File: src/rtl/pulse_seq_gen.sv
// Triggered pulse-burst generator: emits `burst` pulses of hi_len cycles high / lo_len cycles low.
// Optional cancel input `abort` is compiled in when PULSE_SEQ_ABORT_EN is defined.
module pulse_seq_gen #(
    parameter int LEN_W = 4,
    parameter int CNT_W = 3
) (
    input  logic             clk,
    input  logic             reset_b,
    input  logic             x_in,
    input  logic [LEN_W-1:0] hi_len,
    input  logic [LEN_W-1:0] lo_len,
    input  logic [CNT_W-1:0] burst,
`ifdef PULSE_SEQ_ABORT_EN
    input  logic             abort,
`endif
    output logic             y_out,
    output logic             busy,
    output logic             done
);

    typedef enum logic [1:0] {IDLE, HIGH, LOW} state_t;

    state_t           state_q, state_d;
    logic [LEN_W-1:0] hi_cap_q, hi_cap_d;
    logic [LEN_W-1:0] lo_cap_q, lo_cap_d;
    logic [LEN_W-1:0] len_cnt_q, len_cnt_d;
    logic [CNT_W-1:0] pulse_cnt_q, pulse_cnt_d;
    logic             y_out_q, y_out_d;
    logic             busy_q, busy_d;
    logic             done_q, done_d;

    // Zero-valued lengths are clamped once at capture so the counters never start at 0.
    function automatic logic [LEN_W-1:0] len_at_least_one(input logic [LEN_W-1:0] v);
        return (v == '0) ? LEN_W'(1) : v;
    endfunction

    always_comb begin
        state_d     = state_q;
        hi_cap_d    = hi_cap_q;
        lo_cap_d    = lo_cap_q;
        len_cnt_d   = len_cnt_q;
        pulse_cnt_d = pulse_cnt_q;
        y_out_d     = y_out_q;
        busy_d      = busy_q;
        done_d      = 1'b0;

        case (state_q)
            IDLE: begin
                if (x_in) begin
                    hi_cap_d    = len_at_least_one(hi_len);
                    lo_cap_d    = len_at_least_one(lo_len);
                    len_cnt_d   = len_at_least_one(hi_len);
                    pulse_cnt_d = (burst == '0) ? CNT_W'(1) : burst;
                    state_d     = HIGH;
                    y_out_d     = 1'b1;
                    busy_d      = 1'b1;
                end
            end
            HIGH: begin
                if (len_cnt_q <= LEN_W'(1)) begin
                    len_cnt_d = lo_cap_q;
                    state_d   = LOW;
                    y_out_d   = 1'b0;
                end else begin
                    len_cnt_d = len_cnt_q - LEN_W'(1);
                end
            end
            LOW: begin
                if (len_cnt_q <= LEN_W'(1)) begin
                    if (pulse_cnt_q <= CNT_W'(1)) begin
                        len_cnt_d   = '0;
                        pulse_cnt_d = '0;
                        state_d     = IDLE;
                        busy_d      = 1'b0;
                        done_d      = 1'b1;
                    end else begin
                        pulse_cnt_d = pulse_cnt_q - CNT_W'(1);
                        len_cnt_d   = hi_cap_q;
                        state_d     = HIGH;
                        y_out_d     = 1'b1;
                    end
                end else begin
                    len_cnt_d = len_cnt_q - LEN_W'(1);
                end
            end
            default: begin
                state_d = IDLE;
                y_out_d = 1'b0;
                busy_d  = 1'b0;
            end
        endcase

`ifdef PULSE_SEQ_ABORT_EN
        // Abort outranks everything, including a start request while idle.
        if (abort) begin
            len_cnt_d   = '0;
            pulse_cnt_d = '0;
            state_d     = IDLE;
            y_out_d     = 1'b0;
            busy_d      = 1'b0;
            done_d      = 1'b0;
        end
`endif
    end

    always_ff @(posedge clk or negedge reset_b) begin
        if (!reset_b) begin
            state_q     <= IDLE;
            hi_cap_q    <= '0;
            lo_cap_q    <= '0;
            len_cnt_q   <= '0;
            pulse_cnt_q <= '0;
            y_out_q     <= 1'b0;
            busy_q      <= 1'b0;
            done_q      <= 1'b0;
        end else begin
            state_q     <= state_d;
            hi_cap_q    <= hi_cap_d;
            lo_cap_q    <= lo_cap_d;
            len_cnt_q   <= len_cnt_d;
            pulse_cnt_q <= pulse_cnt_d;
            y_out_q     <= y_out_d;
            busy_q      <= busy_d;
            done_q      <= done_d;
        end
    end

    assign y_out = y_out_q;
    assign busy  = busy_q;
    assign done  = done_q;

endmodule
File: config.mk
export PLATFORM = asap7
export DESIGN_NAME = pulse_seq_gen
export DESIGN_NICKNAME = d
export VERILOG_FILES = /design/src/rtl/pulse_seq_gen.sv
export SDC_FILE = /design/constraint.sdc
export NUM_CORES = 1
export LEC_CHECK = 0
export ABC_AREA = 1
export BUFFER_PORTS_ARGS = -buffer_cell BUFx2_ASAP7_75t_R
export CAP_MARGIN = 30
export CORE_ASPECT_RATIO = 0.7
export CORE_MARGIN = 1
export CORE_UTILIZATION = 55
export CORNER = WC
export CTS_CLUSTER_DIAMETER = 25
export DETAILED_ROUTE_END_ITERATION = 10
export PLACE_DENSITY = 0.77
export SLEW_MARGIN = 20
export SYNTH_ARGS = -nofsm -noshare
export SYNTH_HDL_FRONTEND = slang
export SYNTH_SLANG_ARGS = --single-unit
export TNS_END_PERCENT = 30
File: constraint.sdc
# times in ps, capacitances in fF
create_clock -name clk -period 450 [get_ports clk]
set_input_delay 22.5 -clock clk [delete_from_list [all_inputs] [get_ports clk]]
set_output_delay 22.5 -clock clk [all_outputs]
set_load 1 [all_outputs]
==> results of run 1 <==
power groups by stage:
| stage | clock network, mW | registers (mW) | logic (mW) |
|---|---|---|---|
| after global placement | 0 | 0.0898 | 0.163 |
| after floorplan | 0 | 0.0872 | 0.150 |
| final | 0.0192 | 0.0887 | 0.167 |
| after detailed placement | 0 | 0.0902 | 0.165 |
| after CTS | 0.0196 | 0.0889 | 0.167 |
| after global routing | 0.0209 | 0.0901 | 0.176 |
synthesized netlist by cell type, types with 2 or more instances:
cell                     number
AO21x1_ASAP7_75t_R            8
NAND2x1_ASAP7_75t_R           7
OA21x2_ASAP7_75t_R            2
AOI21x1_ASAP7_75t_R          11
AND2x2_ASAP7_75t_R            6
DFFASRHQNx1_ASAP7_75t_R      20
INVx1_ASAP7_75t_R            17
NOR3x1_ASAP7_75t_R            3
OAI21x1_ASAP7_75t_R          13
NAND3x1_ASAP7_75t_R           2
AOI22x1_ASAP7_75t_R           2
OR2x2_ASAP7_75t_R             3
NAND2x2_ASAP7_75t_R           8
XOR2x2_ASAP7_75t_R            3
NOR2x1_ASAP7_75t_R           27
BUFx6f_ASAP7_75t_R            2
final cells by class:
class	instances	area, um2
clock buffer	3	0.219
clock inverter	1	0.0729
fill	187	10.4
inverter	19	0.904
multi-input combinational	99	10.9
sequential	20	7.58
tap	36	1.05
tie	20	0.875
timing repair buffer	35	2.62
worst max path at each step:
stage	depth (start not counted)	from	slack (ps)	endpoint
finish	7	state_q[0]	65	y_out
detailed placement	6	state_q[0]	71	y_out
CTS	6	state_q[0]	63	y_out
global route	7	state_q[0]	52	y_out
floorplan	5	len_cnt_q[1]	113	len_cnt_q[0]
global placement	6	state_q[0]	77	y_out
per-layer routing:
layer,up-vias,wire (um),global-route usage [%],part of all wire (%)
M1,537,-,-,-
M2,713,135,16.2,40
M3,65,155,13.0,46
M4,15,26,2.59,7.8
M5,0,16,1.89,4.8
M6,0,0,0,0
M7,-,0,0,0
cell families after synthesis:
logic type	Yosys count	share of synthesized area, %
AOI/OAI and AO/OA	37	20.8
xor gates and xnor gates	4	3.22
buffers and inverters	23	6.80
DFF	20	38.0
other	1	0.219
and+or+nand+nor	58	30.9
sequential cells by signal, indices dropped and copies added (netlist names):
register     count
busy             1
done             1
hi_cap_q         4
len_cnt_q        4
lo_cap_q         4
pulse_cnt_q      3
state_q          2
y_out            1
worst min-delay path, cell delays in order:
cell,delay [ps]
BUFx2_ASAP7_75t_R,19
BUFx2_ASAP7_75t_R,22
BUFx2_ASAP7_75t_R,67
metrics by stage:
stage	setup slack (ps)	hold slack [ps]	area, um2
detailed placement	70.6	50.5	22.8
finish	65.4	3.69	24.3
global placement	77.4	49.9	22.8
global route	52.1	0.227	24.3
CTS	62.6	0.0262	23.9
floorplan	113	-5.75	20.8
timing repair:
item / 4_1_cts / 5_1_grt
gates resized for setup: 0 / 0
hold endpoints to repair: 30 / 5
setup buffers: 0 / 0
hold buffers: 11 / 5
==> run summary, run 1 <==
In this run the power density over the cells is 11300 mW/mm2. In this run, CTS created clock tree buffers numbering 3. The library cells used most frequently in the layout, excluding fill and tap cells, are 37 x BUFx2_ASAP7_75t_R, 27 x NOR2x1_ASAP7_75t_R, 20 x DFFASRHQNx1_ASAP7_75t_R, 20 x TIEHIx1_ASAP7_75t_R, 17 x INVx1_ASAP7_75t_R.

Synthesis handed over a netlist of 143 instances. The cell sitting at the root of the clock tree is a BUFx2_ASAP7_75t_R. The cell type contributing the most total cell area after synthesis is DFFASRHQNx1_ASAP7_75t_R. At the later pin of the worst-skew pair, clock insertion delay measures 70 ps. Slowest stage cell on the critical path: DFFASRHQNx1_ASAP7_75t_R. The number of placed instances, taps included, is 213. In this run the critical register-to-register path is captured at y_out. The tools report the number of inserted diodes as 0. The first global-routing pass estimated 585 um of wire. Clock-pin slew was measured on the worst setup and hold paths at 55 ps. TritonCTS built the clock tree. Per report_power, the combinational group accounts for 60.7% of the total.

The path class of the lowest-slack min-delay path was in -> async. The number of max-slew violations in the final report is 0. Walking the worst path, the cells encountered are BUFx2 -> INVx5 -> NOR2x2 -> NAND2x2 -> AND2x2 -> OR2x2 -> NAND2x2. In this run the critical register-to-register path is launched from state_q[0].

The tools report the number of iterations in the first detailed-routing pass as 2. Clock tree synthesis found a total of 20 sinks. After synthesis, the share of flip-flops with an asynchronous set or reset is 100%. The tools report the count of max-cap constraint violations as 0.

The DRC violation total after the first TritonRoute iteration was 13; the width of the die was 9.20 um. The logs give 233 for the count of non-filler cells in the finished layout and 430 ps for the critical path data arrival time. The HPWL after detailed placement is 261 um. Timing would allow up to 2600 MHz. The average instance in the mapped netlist occupies 0.139 um2. The area growth from synthesis to layout was 21.8%; the switching share of power was 47.4%. Number of levels the H-tree was split into: 1. The run gives 1 as the number of warning messages in the yosys log. For this run, the post-layout net count is 212. The final critical path takes up 85.5% of the cycle. On the worst path, the slowest cell contributes a delay of 111 ps. The analysis attributes to cell leakage a power of 208 nW. The share of total power dissipated in the clock network is 7.0%. The total overflow left after global routing is 0. Setup total negative slack on the finished layout was measured at 0 ps. The tools report the critical path startpoint category as a flip-flop. The data required time of the critical path was 495 ps. The biggest fanout along the worst timing path is 6, and the detail-routed via count per cell is 5.71. The overall power of the completed layout is 0.275 mW. Setup violations remaining at the end of the flow were counted as 0. Yosys attributes the largest share of cell area to DFFASRHQNx1_ASAP7_75t_R 38%, NOR2x1_ASAP7_75t_R 12%, OAI21x1_ASAP7_75t_R 7.6%.

Leaving out fill and tap cells, the most frequent cell in the layout is BUFx2_ASAP7_75t_R. Final hold violation count: 0. In this run the standard cell core region covers 34.6 um2.

Across every metal layer, demand over resource in global routing totals 6.87%. Setup repair after global routing left no endpoint under its margin. The routed layout has 1330 vias. The critical path contains buffers and inverters numbering 2 combined. Cell internal power was estimated by the tool at 0.144 mW.

The share of Yosys cell area claimed by the top area cell type is 38.0%, and the relative max-transition margin is 59.1%. The actual transition at the worst max-transition pin is 131 ps. Number of cells on the worst reg-to-reg path: 7.

In this run, flip-flops and latches consume 32.3% of the power. For this block, the routed nets add up to 334 um of wire. The count of unique library cells instantiated by Yosys is 25. The critical path is of the reg -> reg type. In the synthesized netlist the dominant register cell turns out to be DFFASRHQNx1_ASAP7_75t_R.

Counting along the longest clock path gives a buffer depth of 2. Across all register-to-register paths, the minimum setup slack is 65 ps. In the routed design, unresolved DRC markers number 0. STA classifies the critical path endpoint as a flip-flop. For the sequential share of the synthesized area, the log shows 38.0%. Across the routed clock network, the largest skew measured is 6.42 ps. The run gives 1254 as the via count of the first global-routing pass. The placement row count was 18; the effective utilization at floorplan was 57.5%. During I/O placement, the number of pins put on the boundary was 17.

At the end of routability-driven placement, the weighted congestion stood at 0.521. Across the VDD grid, the largest voltage drop is 0.00290 V. Measured along the y axis, the die boundary spans 7.04 um. Synthesis inferred 20 register bits. Subtracting the final worst setup slack from the clock period gives 385 ps. The logs give 21 for the largest net degree at the start of global routing and 0 for the remaining antenna violation count. The power dissipated by switching net loads is 0.130 mW.

Measured on the finished design, the core utilization comes to 70.1%. The count of buffers inserted at the top-level ports is 16, and the area of the mapped netlist is 19.9 um2. The most numerous cell type found on the critical path is NAND2x2_ASAP7_75t_R. The full die area is 64.7 um2, and the ratio of cells with drive above 1 in the final layout is 33.5%. Dividing the detail-routed wire length by the instance count gives 1.43 um. The flow ran to the end, and the final reports show no timing, DRC or antenna violations. Grouping stages by cell kind, the critical path spends the most delay in simple AND/OR/NAND/NOR gates.
(Power assumes the default switching activity.)
==> run 2: changes to the inputs <==
--- a/config.mk
+++ b/config.mk
@@ -14,6 +14,7 @@
 export CORNER = WC
 export CTS_CLUSTER_DIAMETER = 25
 export DETAILED_ROUTE_END_ITERATION = 10
+export GPL_TIMING_DRIVEN = 0
 export PLACE_DENSITY = 0.77
 export SLEW_MARGIN = 20
 export SYNTH_ARGS = -nofsm -noshare
==> run 2 against run 1 <==
Effect of this change: total power rose by 2.3%; final area down 0.42%; largest cell class unchanged; clock skew down 0.068 ps; global-route usage grew 0.097 points; sequential power decreased by 1%; largest power group unchanged; first-iteration DRC count down 62%; final cell count is 1.7% lower.
==> run summary, run 2 (synthesis results as in run 1) <==
The final instance area is 24.2 um2 (-0.42%). The final period utilization works out to 81.0% (-4.5 points). For the post-CTS setup buffer count, the log shows 0 (unchanged). The count of nets after finishing is 208 (-1.9%), and the detail-routed via count per cell is 5.69 (-0.32%). The clock-pin slew of the registers on the worst-case setup and hold paths came out at 52 ps (-3 ps).

Total global routing track utilization: 6.96% (+0.097 points). The worst-case register-to-register setup slack was 86 ps (+20 ps). The worst setup path is launched from a flip-flop. Switching share of power: 46.2% (-1.2 points). Highest routing layer actually used: M5.

For the placement row count, the log shows 18 (unchanged). The clock network fraction of design power was 8.4% (+1.4 points). For the largest buffer count on any clock path, the log shows 2 (unchanged). The run gives 0 (unchanged) as the count of max-cap constraint violations. Grouping stages by cell kind, the critical path spends the most delay in simple AND/OR/NAND/NOR gates. Leaving out fill and tap cells, the most frequent cells in the layout are 31 x BUFx2_ASAP7_75t_R, 27 x NOR2x1_ASAP7_75t_R, 20 x DFFASRHQNx1_ASAP7_75t_R, 20 x TIEHIx1_ASAP7_75t_R, 17 x INVx1_ASAP7_75t_R.

The total negative slack was 0 ps (unchanged). The final weighted congestion of routability-driven global placement is 0.527 (+1.3%), and the final routed wire length divided by cell count is 1.44 um (+0.53%). The count of buffer and inverter cells on the critical path is 0 (-2), and the count of endpoints failing setup in the final report is 0 (unchanged). The tools report the via count of the first global-routing pass as 1276 (+1.8%). The setup path with the least slack is of type reg -> reg. For the overall power of the completed layout, the log shows 0.281 mW (+2.3%). For the global-route wire length before repair, the log shows 583 um (-0.34%). For the routed via count, the log shows 1303 (-2.0%). The run gives 229 (-1.7%) as the count of non-filler cells in the finished layout.

The tools report the top-level port count as 17 (unchanged). The slowest stage of the critical path is the DFFASRHQNx1_ASAP7_75t_R cell. The actual transition at the worst max-transition pin is 131 ps (-0.443 ps). The effective utilization at floorplan came out at 57.5% (unchanged). For the clock latency reported for the late side of the worst-skew pair, the log shows 69 ps (-2 ps).

The largest net degree at the start of global routing came out at 21 (unchanged). The number of gates resized after cts was 0 (unchanged). The number of max-slew violations in the final report was 0 (unchanged). Final period demand of the worst path: 364 ps (-20.2 ps).

Final hold violation count: 0 (unchanged). The total grt overflow came out at 0 (unchanged). The root buffer cell chosen for the clock tree is BUFx2_ASAP7_75t_R. For the total half-perimeter wirelength after legalization and detailed placement, the log shows 272 um (+4.4%). The portion of total power attributed to sequential cells is 31.2% (-1.1 points), and the TritonCTS buffer count is 3 (unchanged). The tools report the start point of the critical path as len_cnt_q[1]. Setup repair after global routing left no endpoint under its margin. The remaining antenna violation count is 0 (unchanged). The biggest fanout along the worst timing path is 9 (+3). For the post-detailed-route DRC marker count, the log shows 0 (unchanged). Nature of the critical path endpoint: a flip-flop. The largest registers in the layout are hi_cap_q (4), len_cnt_q (4), lo_cap_q (4). The sum of routed wire segments on M2 was 131 um (-3.0%). The tools report the power dissipated by switching net loads as 0.130 mW (-0.26%). The tools report the relative max-transition margin as 59.2% (+0.14 points). The start of the worst register-to-register path is len_cnt_q[1]. For the full die area, the log shows 64.7 um2 (unchanged). The data required time of the critical path came out at 489 ps (-6 ps). For the number of iterations in the first detailed-routing pass, the log shows 2 (unchanged). Leaving out fill and tap cells, the most frequent cell in the layout is BUFx2_ASAP7_75t_R.

The highest cell delay on the worst timing path was 137 ps (+26 ps). The internal power contribution is 0.151 mW (+4.6%). The logs give 20 (unchanged) for the number of clock sinks seen by CTS and 214 (+0.47%) for the number of placed cells counting well taps. Number of hold buffers added after cts: 10 (-1).

The critical path goes through NAND3x2 -> NAND2x2 -> NAND2x2 -> OAI21x1 -> OAI21x1. The achievable clock frequency is 2740 MHz (+5.5%). In this run the most critical hold path is launched from burst[0]. The width of the die works out to 9.20 um (unchanged). The M3 layer wire length in the routed design is 163 um (+5.2%). TritonCTS built the clock tree.

The core region area was 34.6 um2 (unchanged); the DRC violation total after the first TritonRoute iteration was 5 (-8). For the total detailed-routing wirelength, the log shows 330 um (-1.2%). The run gives 1 (unchanged) as the number of levels the H-tree was split into.

Relative to the synthesized area, the layout overhead comes to 21.3%. The combinational cell fraction of total power was 60.4% (-0.3 points). For the peak supply drop, the log shows 0.00307 V (+5.8%).

Ratio of cells with drive above 1 in the final layout: 32.1% (-1.4 points). The run finished with clean final reports. The count of buffers inserted at the top-level ports is 16 (unchanged), and the post-place instance area is 23.0 um2 (+0.70%). In this run the worst hold path is classified as in -> reg. Routed length on M4: 25 um (-3.8%).

Worst setup skew after layout: 6.35 ps (-0.0677 ps). For the number of inserted diodes, the log shows 0 (unchanged). Critical path data arrival time: 404 ps (-26 ps). The total power density per cell area works out to 11600 mW/mm2 (+2.7%). Die span in y: 7.04 um (unchanged). The leakage dissipation is 210 nW (+0.54%).
-- run 2: power by group through the flow --
| stage | Sequential (mW) | Clock, mW | Combinational, mW |
|---|---|---|---|
| 3_5_place_dp | 0.0893 | 0 | 0.169 |
| 6_report | 0.0877 | 0.0235 | 0.170 |
| 3_3_place_gp | 0.0889 | 0 | 0.165 |
| 4_1_cts | 0.0880 | 0.0236 | 0.170 |
| 5_1_grt | 0.0897 | 0.0248 | 0.179 |
| 2_1_floorplan | 0.0872 | 0 | 0.150 |
-- run 2: worst paths after layout --
kind	cells after the start	endpoint
max in group asynchronous	3	pulse_cnt_q[1]
min in group asynchronous	3	done
worst min register to register	3	busy
worst max-delay path	5	pulse_cnt_q[0]
worst min-delay path	4	pulse_cnt_q[0]
worst max register to register	5	pulse_cnt_q[0]
-- run 2: tightest hold or removal path, cell delays in order --
cell	delay, ps
BUFx2_ASAP7_75t_R	24
OAI21x1_ASAP7_75t_R	16
OA21x2_ASAP7_75t_R	27
OAI21x1_ASAP7_75t_R	14
-- run 2: final cells by class --
class | count | area (um2)
inverters | 19 | 0.904
multi-input cells | 99 | 10.9
flip-flops and latches | 20 | 7.58
tie cells | 20 | 0.875
clock buffers | 4 | 0.394
repair buffers | 27 | 1.97
fillers | 194 | 10.5
plain buffers | 4 | 0.452
well taps | 36 | 1.05
-- run 2: layer usage --
| layer | up-vias | GRT usage, % |
|---|---|---|
| M2 | 703 | 16.3 |
| M4 | 13 | 2.28 |
| M7 | - | 0 |
| M1 | 529 | - |
| M5 | 0 | 1.62 |
| M3 | 58 | 13.8 |
| M6 | 0 | 0 |
-- run 2: per-stage QoR --
stage / setup WS [ps] / hold slack, ps / utilization, %
floorplan: 113 / -5.75 / -
global placement: 92.1 / 49.7 / 66.3
detailed placement: 91.0 / 50.7 / 66.3
CTS: 85.8 / 0.390 / 69.6
global route: 69.1 / 0.806 / 69.8
finish: 85.6 / 3.36 / 69.8
